File: src/rtl/hdr_merge_accum_pkg.sv
// Shared HDR merge definitions: widths, weight constants, hat weight,
// FSM state type and the divider operand bundle.
package hdr_pkg;

  localparam int PIX_W  = 8;
  localparam int GAIN_W = 16;
  localparam int N_EXP  = 3;
  localparam int OUT_W  = 36;
  localparam int PROD_W = 2 * PIX_W + GAIN_W;

  localparam logic [PIX_W-1:0] PIX_MAX = '1;
  localparam logic [PIX_W-1:0] PIX_MID = PIX_MAX >> 1;

  typedef enum logic {
    ST_IDLE  = 1'b0,
    ST_ACCUM = 1'b1
  } state_t;

  // Operand pair handed to div_36bit consumers.
  typedef struct packed {
    logic [OUT_W-1:0] num;
    logic [OUT_W-1:0] den;
  } div_operand_t;

  // Hat weight: rises with z up to the mid code, then falls to 0 at full scale.
  function automatic logic [PIX_W-1:0] hat_weight(input logic [PIX_W-1:0] z);
    return (z <= PIX_MID) ? z : (PIX_MAX - z);
  endfunction

endpackage

File: src/rtl/hdr_merge_accum_if.sv
// Pixel-in / divider-out bundle for hdr_merge_accum.
// Handshake: pix_valid has no ready, every valid sample is consumed on the
// clock edge; div_valid and tuple_err are single-cycle strobes with no
// backpressure, div_num/div_den are meaningful while div_valid is high and
// hold their last values otherwise.
interface hdr_merge_accum_if #(
  parameter int PIX_W  = hdr_pkg::PIX_W,
  parameter int GAIN_W = hdr_pkg::GAIN_W,
  parameter int N_EXP  = hdr_pkg::N_EXP,
  parameter int OUT_W  = hdr_pkg::OUT_W
);
  import hdr_pkg::*;

  logic                    pix_valid;
  logic                    pix_first;
  logic [PIX_W-1:0]        pix_data;
  logic [N_EXP*GAIN_W-1:0] gain;
  logic                    div_valid;
  logic [OUT_W-1:0]        div_num;
  logic [OUT_W-1:0]        div_den;
  logic                    tuple_err;
  state_t                  dbg_state;

  modport master (
    output pix_valid, pix_first, pix_data, gain,
    input  div_valid, div_num, div_den, tuple_err, dbg_state
  );

  modport slave (
    input  pix_valid, pix_first, pix_data, gain,
    output div_valid, div_num, div_den, tuple_err, dbg_state
  );

endinterface

File: src/rtl/hdr_merge_accum_weight_mult.sv
// Combinational hat weight and w*z*gain product, kept on its own so the
// multiplier maps cleanly onto DSP blocks ahead of the S1 registers.
module hdr_weight_mult #(
  parameter int PIX_W  = hdr_pkg::PIX_W,
  parameter int GAIN_W = hdr_pkg::GAIN_W,
  parameter int PROD_W = 2 * PIX_W + GAIN_W
) (
  input  logic [PIX_W-1:0]  z,
  input  logic [GAIN_W-1:0] gain_sel,
  output logic [PIX_W-1:0]  w,
  output logic [PROD_W-1:0] p
);
  localparam logic [PIX_W-1:0] Z_MAX = '1;
  localparam logic [PIX_W-1:0] Z_MID = Z_MAX >> 1;

  // Weight the sample, then scale by its value and the exposure gain.
  always_comb begin
    w = (z <= Z_MID) ? z : (Z_MAX - z);
    p = PROD_W'(w) * PROD_W'(z) * PROD_W'(gain_sel);
  end

endmodule

File: src/rtl/hdr_merge_accum.sv
// HDR merge accumulator: frames N_EXP serial exposures per pixel, weights
// and gains each sample (S1), accumulates numerator/denominator (S2) and
// strobes one divider operand pair per pixel. Never stalls.
module hdr_merge_accum #(
  parameter int PIX_W  = hdr_pkg::PIX_W,
  parameter int GAIN_W = hdr_pkg::GAIN_W,
  parameter int N_EXP  = hdr_pkg::N_EXP,
  parameter int OUT_W  = hdr_pkg::OUT_W
) (
  input logic              clk,
  input logic              rst_n,
  hdr_merge_accum_if.slave bus
);
  import hdr_pkg::*;

  localparam int IDX_W = (N_EXP > 1) ? $clog2(N_EXP) : 1;
  localparam int P_W   = 2 * PIX_W + GAIN_W;
  localparam logic [PIX_W-1:0] Z_MAX = '1;
  localparam logic [IDX_W-1:0] IDX_LAST = IDX_W'(N_EXP - 1);

  state_t           state_q, state_d;
  logic [IDX_W-1:0] idx_q, idx_d, idx_use;
  logic             accept, last, err;

  logic [GAIN_W-1:0] gain_sel;
  logic [PIX_W-1:0]  w_c;
  logic [P_W-1:0]    p_c;

  logic             s1_valid, s1_first, s1_last, s1_sat;
  logic [PIX_W-1:0] s1_w;
  logic [P_W-1:0]   s1_p;
  logic [IDX_W-1:0] s1_idx;

  logic [OUT_W-1:0] acc_num, acc_den, num_sum, den_sum, fb_num;
  logic             acc_sat, sat_sum;

  logic             div_valid_q, tuple_err_q;
  logic [OUT_W-1:0] div_num_q, div_den_q;

  // Framing state register.
  always_ff @(posedge clk) begin
    if (!rst_n) begin
      state_q <= ST_IDLE;
      idx_q   <= '0;
    end else begin
      state_q <= state_d;
      idx_q   <= idx_d;
    end
  end

  // Framing decode: a first sample always (re)starts at exposure 0, a
  // non-first sample is only taken inside an open tuple.
  always_comb begin
    state_d = state_q;
    idx_d   = idx_q;
    idx_use = idx_q;
    accept  = 1'b0;
    err     = 1'b0;
    if (bus.pix_valid) begin
      if (bus.pix_first) begin
        accept  = 1'b1;
        idx_use = '0;
        err     = (state_q == ST_ACCUM);
      end else if (state_q == ST_ACCUM) begin
        accept = 1'b1;
      end else begin
        err = 1'b1;
      end
    end
    last = accept && (idx_use == IDX_LAST);
    if (accept) begin
      if (last) begin
        state_d = ST_IDLE;
        idx_d   = '0;
      end else begin
        state_d = ST_ACCUM;
        idx_d   = idx_use + 1'b1;
      end
    end
  end

  assign gain_sel = bus.gain[int'(idx_use)*GAIN_W +: GAIN_W];

  hdr_weight_mult #(
    .PIX_W  (PIX_W),
    .GAIN_W (GAIN_W),
    .PROD_W (P_W)
  ) u_weight_mult (
    .z        (bus.pix_data),
    .gain_sel (gain_sel),
    .w        (w_c),
    .p        (p_c)
  );

  // S1: register weight, product and per-sample tags.
  always_ff @(posedge clk) begin
    if (!rst_n) begin
      s1_valid    <= 1'b0;
      s1_first    <= 1'b0;
      s1_last     <= 1'b0;
      s1_sat      <= 1'b0;
      s1_w        <= '0;
      s1_p        <= '0;
      s1_idx      <= '0;
      tuple_err_q <= 1'b0;
    end else begin
      s1_valid    <= accept;
      s1_first    <= accept && (idx_use == '0);
      s1_last     <= last;
      s1_sat      <= (bus.pix_data == Z_MAX);
      s1_w        <= w_c;
      s1_p        <= p_c;
      s1_idx      <= idx_use;
      tuple_err_q <= err;
    end
  end

  // Exposure 0 ignores whatever partial sums are left, which is how an
  // aborted tuple is discarded without an extra clear cycle.
  always_comb begin
    num_sum = (s1_first ? '0 : acc_num) + OUT_W'(s1_p);
    den_sum = (s1_first ? '0 : acc_den) + OUT_W'(s1_w);
    sat_sum = s1_sat | (~s1_first & acc_sat);
    fb_num  = OUT_W'(Z_MAX) * OUT_W'(bus.gain[(N_EXP-1)*GAIN_W +: GAIN_W]);
  end

  // S2: accumulate, apply zero-weight fallback and register the outputs.
  always_ff @(posedge clk) begin
    if (!rst_n) begin
      acc_num     <= '0;
      acc_den     <= '0;
      acc_sat     <= 1'b0;
      div_valid_q <= 1'b0;
      div_num_q   <= '0;
      div_den_q   <= '0;
    end else begin
      div_valid_q <= 1'b0;
      if (s1_valid) begin
        if (s1_last) begin
          acc_num     <= '0;
          acc_den     <= '0;
          acc_sat     <= 1'b0;
          div_valid_q <= 1'b1;
          if (den_sum == '0) begin
            div_num_q <= sat_sum ? fb_num : '0;
            div_den_q <= OUT_W'(1);
          end else begin
            div_num_q <= num_sum;
            div_den_q <= den_sum;
          end
        end else begin
          acc_num <= num_sum;
          acc_den <= den_sum;
          acc_sat <= sat_sum;
        end
      end
    end
  end

  assign bus.div_valid = div_valid_q;
  assign bus.div_num   = div_num_q;
  assign bus.div_den   = div_den_q;
  assign bus.tuple_err = tuple_err_q;
  assign bus.dbg_state = state_q;

endmodule

File: src/flat_wrapper.sv
// flat-port wrapper written by rule: the top's interface ports become plain ports
module hdr_merge_accum_flat import hdr_pkg::*;
#(
  parameter int PIX_W  = hdr_pkg::PIX_W,
  parameter int GAIN_W = hdr_pkg::GAIN_W,
  parameter int N_EXP  = hdr_pkg::N_EXP,
  parameter int OUT_W  = hdr_pkg::OUT_W
)
  (clk, rst_n, bus_pix_valid, bus_pix_first, bus_pix_data, bus_gain, bus_div_valid, bus_div_num, bus_div_den, bus_tuple_err, bus_dbg_state);
  hdr_merge_accum_if #(.PIX_W(PIX_W), .GAIN_W(GAIN_W), .N_EXP(N_EXP), .OUT_W(OUT_W)) bus_i ();
  input logic clk;
  input logic rst_n;
  input wire logic [$bits(bus_i.pix_valid)-1:0] bus_pix_valid;
  input wire logic [$bits(bus_i.pix_first)-1:0] bus_pix_first;
  input wire logic [$bits(bus_i.pix_data)-1:0] bus_pix_data;
  input wire logic [$bits(bus_i.gain)-1:0] bus_gain;
  output wire logic [$bits(bus_i.div_valid)-1:0] bus_div_valid;
  output wire logic [$bits(bus_i.div_num)-1:0] bus_div_num;
  output wire logic [$bits(bus_i.div_den)-1:0] bus_div_den;
  output wire logic [$bits(bus_i.tuple_err)-1:0] bus_tuple_err;
  output wire logic [$bits(bus_i.dbg_state)-1:0] bus_dbg_state;
  assign bus_i.pix_valid = bus_pix_valid;
  assign bus_i.pix_first = bus_pix_first;
  assign bus_i.pix_data = bus_pix_data;
  assign bus_i.gain = bus_gain;
  assign bus_div_valid = bus_i.div_valid;
  assign bus_div_num = bus_i.div_num;
  assign bus_div_den = bus_i.div_den;
  assign bus_tuple_err = bus_i.tuple_err;
  assign bus_dbg_state = bus_i.dbg_state;
  hdr_merge_accum #(.PIX_W(PIX_W), .GAIN_W(GAIN_W), .N_EXP(N_EXP), .OUT_W(OUT_W)) u_core (.clk(clk), .rst_n(rst_n), .bus(bus_i));
endmodule
File: config.mk
export PLATFORM = ihp-sg13g2
export DESIGN_NAME = hdr_merge_accum_flat
export DESIGN_NICKNAME = d
export VERILOG_FILES = /design/src/rtl/hdr_merge_accum_pkg.sv /design/src/rtl/hdr_merge_accum_if.sv /design/src/rtl/hdr_merge_accum_weight_mult.sv /design/src/rtl/hdr_merge_accum.sv /design/src/flat_wrapper.sv
export SDC_FILE = /design/constraint.sdc
export NUM_CORES = 1
export LEC_CHECK = 0
export BUFFER_PORTS_ARGS = -buffer_cell sg13g2_buf_2
export CAP_MARGIN = 20
export CORE_MARGIN = 30
export CORE_UTILIZATION = 33
export CTS_CLUSTER_SIZE = 4
export DETAILED_ROUTE_END_ITERATION = 12
export GPL_TIMING_DRIVEN = 0
export PLACE_DENSITY = 0.47
export SKIP_LAST_GASP = 1
export SYNTH_ARGS = -nofsm -noshare
export SYNTH_HDL_FRONTEND = slang
export SYNTH_SLANG_ARGS = --single-unit
File: constraint.sdc
create_clock -name clk -period 8.35 [get_ports clk]
set_input_delay 0.835 -clock clk [delete_from_list [all_inputs] [get_ports clk]]
set_output_delay 0.835 -clock clk [all_outputs]
set_load 0.005 [all_outputs]
* Word-level counts from Yosys, hierarchy flattened
Index checks and enable logic that the tools add are counted.
** Word-level totals
- Output and inout bits :: 75
- Flip-flop bits (word level) :: 194
- Input bits :: 60
- Logic and storage cells :: 55
** Operators by class
- Reduce and logical (&&, ||, !) cells :: 7
- Equal/unequal tests :: 2
- Muxes and demuxes :: 19
- Bitwise operators :: 3
- Order comparisons :: 1
- Add/subtract/negate cells :: 4
- Shifts and indexed selects :: 1
- $mul :: 3
** Operators by type and width (number)
- 2-to-1 mux 36 bit :: 6
- indexed part select 48 x 7 -> 16 bit :: 1
- adder 36 x 32 -> 36 bit :: 1
- adder 36 x 8 -> 36 bit :: 1
- logical NOT 36 bit :: 1
- multiplier 16 x 16 -> 32 bit :: 1
- multiplier 8 x 16 -> 24 bit (first input constant) :: 1
- 2-to-1 mux 24 bit :: 1
- multiplier 8 x 8 -> 16 bit :: 1
- equality test 8 bit (second input constant) :: 1
- <= comparator 8 x 7 -> 1 bit (second input constant) :: 1
- 2-to-1 mux 1 bit :: 8
- 2-to-1 mux 8 bit :: 1
- subtractor 8 bit (first input constant) :: 1
- 2-to-1 mux 2 bit :: 3
- AND reduction 2 bit :: 3
- adder 2 x 1 -> 2 bit (second input constant) :: 1
- equality test 2 bit (second input constant) :: 1
- logical AND 1 bit :: 2
- logical NOT 2 bit :: 1
- AND 1 bit :: 1
- NOT 1 bit :: 1
- bitwise OR 1 bit :: 1

* Logic depth before layout (Yosys ltp)
- Depth in word-level cells :: 5
- Mapped depth :: 51
- Mapped depth without buffers :: 35

* By module
A second synthesis with hierarchy kept.
** Second synthesis, totals
- Cells, all modules :: 4879
- Area, all modules :: 55691.2 um^2
** By module, submodules not included
- hdr_merge_accum :: times used 1, cells an instance 2557, area each 31797.6 um^2, seq. area each 9503.8 um^2
- hdr_weight_mult :: times used 1, cells an instance 2322, area each 23893.6 um^2, seq. area each 0.0 um^2

* Least setup slack after synthesis
Ideal clock, no wire load.
- Path kind :: in2reg
- Start :: input bus_pix_data[7]
- End :: register u_core.s1_p[27]
- Slack :: 2.271 ns
- Library setup time :: 0.124 ns
- Cell stages on the path :: 44
- Data required time :: 8.226 ns
- Arrival :: 5.955 ns
- Path through :: buf_16 -> buf_16 -> buf_8 -> mux2_2 -> nor4_2 -> xnor2_1 -> xnor2_1 -> xor2_1 -> buf_2 -> or4_1 -> nand4_1 -> nor4_2 -> a21o_1 -> buf_4 -> a221oi_1 -> buf_4 -> nor3_2 -> or3_1 -> [8 not listed] -> xor2_1 -> xnor2_1 -> or2_1 -> a21o_2 -> nor3_1 -> o21ai_1 -> a21oi_2 -> a221oi_1 -> o21ai_1 -> buf_4 -> a21o_1 -> a21oi_2 -> o21ai_1 -> buf_2 -> mux2_1 -> a221oi_1 -> xnor2_1 -> nor2_1
** On the way
- Word-level cells in the longest chain between the ends :: 4
- Elaborated cells between the ends (all ways) :: 5
- Classes of those cells :: add/sub: 1; mul: 2; order compare: 1; mux: 1
** Ends and longest elaborated chain
- from (decl) :: RTL line flat_wrapper.sv:15 : input wire logic [$bits(bus_i.pix_data)-1:0] bus_pix_data;
- subtractor 8 bit / <= comparator 8 x 7 -> 1 bit (equally long branches) :: RTL line hdr_merge_accum_weight_mult.sv:18 : w = (z <= Z_MID) ? z : (Z_MAX - z);
- 2-to-1 mux 8 bit :: RTL line hdr_merge_accum_weight_mult.sv:18
- multiplier 8 x 8 -> 16 bit * :: RTL line hdr_merge_accum_weight_mult.sv:19 : p = PROD_W'(w) * PROD_W'(z) * PROD_W'(gain_sel);
- multiplier 16 x 16 -> 32 bit * :: RTL line hdr_merge_accum_weight_mult.sv:19
- to (signal assigned) :: RTL line hdr_merge_accum.sv:112 : s1_p <= p_c;
- to (decl) :: RTL line hdr_merge_accum.sv:31 : logic [P_W-1:0] s1_p;
Every way passes the cells marked *; elsewhere a longest branch is shown, timed or not.
A chain may end at the register's enable or synchronous reset.

* Worst setup path in the final report
- Start :: input bus_pix_data[2]
- End :: register u_core.s1_p[27]
Same word-level chain as after synthesis.

==> run summary <==
Layout area overhead: 11.9%
largest cells by area after synthesis: dfrbpq_1 (18%), xnor2_1 (14%), nor2_1 (8.7%)
measured slew at the worst slew-check pin: 0.487 ns
Worst path max stage delay: 0.25 ns
initial core utilization: 33.1%
most used cell, CP: buf_1
GRT Total Usage: 9.62%
Clock Sinks: 191
cell with the most instances after synthesis: nor2_1
nets: 5,172
initial antenna violation count: 2
tap cells: 0
Hold Path Class: reg -> reg
sequential share of the synthesized area: 17.9%
top cells by count, synth: nor2_1 (625), xnor2_1 (496), nand2_1 (416), buf_1 (409), o21ai_1 (390)
min cycle time layout: 7.83 ns
Slew headroom: 80.6%
chip height: 458 µm
port bufs: 110
width of the die: 458 µm
IO Pins: 135
Slowest cell on crit path: a221oi_1
total of max-cap violations: 0
Core ar.: 158,000 µm²
DIE AREA: 210,000 µm²
DP HPWL: 135 mm
total number of vias: 31,800
pins over their fanout limit: 1
final setup TNS: 0 ns
Longest Clk Path Bufs: 3
Synth Register Bits: 191
Reg clk slew, reported paths: 0.02 ns
wire length on Metal3: 72.3 mm
WL Metal2: 78.1 mm
setup violators final: 0
Final Max Tran Viols: 0
drc violations: 0
clk root buf: buf_16
drt first pass iters: 5
period utilization: 93.7%
Worst Path Class, Setup: in -> reg
GR Overflow Total: 0
first-pass GRT wire length: 231 mm
cts bufs inserted: 49
Placed Instances: 5,053
initial DRC count: 1,911
Post-Layout Cell Count: 5,111
post-detailed-route count of antenna-violating nets: 0
CP Capture Type: flip-flop
Yosys warnings: 1
worst-skew pair later-pin latency: 0.32 ns
Avg Synthesized Cell Area: 11.5 µm²
area leader, netlist: dfrbpq_1
H-tree depth: 5
RSZ-0062 raised after global routing: no
vias in the first global route: 31,100
wire length on Metal4: 8.48 mm
Via density: 6.23
GP Congestion: 0.512
post-synthesis cell type count: 39
share of cells above drive strength 1: 6.87%
final WL: 159 mm
Worst Path Buf+Inv: 18
Highest Clock Rate: 128 MHz
CP startpoint kind: input port
delay-heaviest family, CP: compound AO/OA/AOI/OAI gates
status: finished with violations
Ant. Diodes: 0
slack of the critical path: 0.524 ns
maximum number of pins on one net before global-route repair: 17
CTS tree: built
CP Max Fanout: 8
detail-routed net length per standard cell: 31.1 µm
failing checks: fanout limit
Worst EP required: 8.52 ns
CP arrival: 8.00 ns
Post-CTS Hold Buffers: 0
Setup WS pre-CTS: -0.0860 ns
post-synth top area share: 17.9%
clock skew: 0.0361 ns
endpoints failing hold: 0
area of the mapped netlist: 52,200 µm²
Post-synth top flop: dfrbpq_1
Cell Rows: 105
Post-Syn Instances: 4,548
[through the flow]
| step | instance area [µm²] | util (%) | hold WS (ns) |
|---|---|---|---|
| global route | 58400 | 37.0 | 0.258 |
| finish | 58400 | 37.0 | 0.282 |
| floorplan | 53600 | - | 0.270 |
| CTS | 58300 | 37.0 | 0.288 |
| detailed placement | 56100 | 35.5 | 0.281 |
| global placement | 54600 | 34.6 | 0.274 |
[cell usage in the layout (no fill, tap or decap), drive strengths merged, types with 116 or more instances in the layout]
| cell type | netlist | routed |
|---|---|---|
| o21ai | 390 | 390 |
| tiehi | 1 | 191 |
| a21oi | 366 | 366 |
| xnor2 | 496 | 496 |
| xor2 | 155 | 155 |
| nor2 | 629 | 629 |
| nor3 | 125 | 125 |
| nand2 | 419 | 419 |
| inv | 115 | 116 |
| nand3 | 135 | 135 |
| a21o | 121 | 121 |
| dfrbpq | 191 | 191 |
| a22oi | 127 | 127 |
| and2 | 122 | 122 |
| buf | 564 | 936 |
[final cells by class]
cell class	instances	area, µm²
Fill cell	10700	99300
Inverter	115	630
Clock buffer	49	2220
Tie cell	191	1390
Buffer	564	5000
Sequential cell	191	9360
Multi-Input combinational cell	3677	37200
Timing Repair Buffer	323	2580
Clock inverter	1	5.44
[tightest hold or removal path: cells and delay by family, from the launching register on]
family          cells  cell delay (ns)
flops               1             0.17
compound gates      1             0.04
simple gates        1             0.04
[per-layer routing]
metal / part of all wire (%) / GRT usage, % / vias to the layer above
Metal1: - / - / 16100
Metal3: 45 / 15.9 / 897
Metal4: 5.3 / 0.575 / 17
Metal2: 49 / 22.7 / 14800
Metal5: 0.16 / 0.00969 / -
[sequential cells by signal, indices dropped and copies added, names as in the netlist]
signal and cells:
u_core.acc_den 36, u_core.acc_num 36, u_core.acc_sat 1, u_core.bus.dbg_state 1, u_core.bus.div_den 36, u_core.bus.div_num 36, u_core.bus.div_valid 1, u_core.bus.tuple_err 1
u_core.idx_q 2, u_core.s1_first 1, u_core.s1_last 1, u_core.s1_p 30, u_core.s1_sat 1, u_core.s1_valid 1, u_core.s1_w 7
[final timing paths]
kind,slack [ns],cells after the start,from,to
setup / recovery,0.52,51,bus_pix_data[2],u_core.s1_p[27]
hold / removal,0.28,2,u_core.bus.div_num[30],u_core.bus.div_num[30]
setup reg to reg,1.46,52,u_core.s1_first,u_core.bus.div_num[1]
hold reg to reg,0.28,2,u_core.bus.div_num[30],u_core.bus.div_num[30]
[repair_timing]
action,4_1_cts,5_1_grt
gates resized for setup,0,6
setup buffers,0,8
endpoints found under the setup margin,0,4
hold endpoints to repair,0,0
[cell families after synthesis]
logic type / synth area share [%]
flip-flops: 17.9
other: 0.0139
XOR/XNOR: 18.1
multiplexers: 1.60
AND/OR/NAND/NOR: 30.7
buffers and inverters: 10.8
AO/OA/AOI/OAI: 20.9
Power is left out: the tool's default activity adds up to more than one toggle a clock period on the data nets, which glitch-free logic cannot reach.
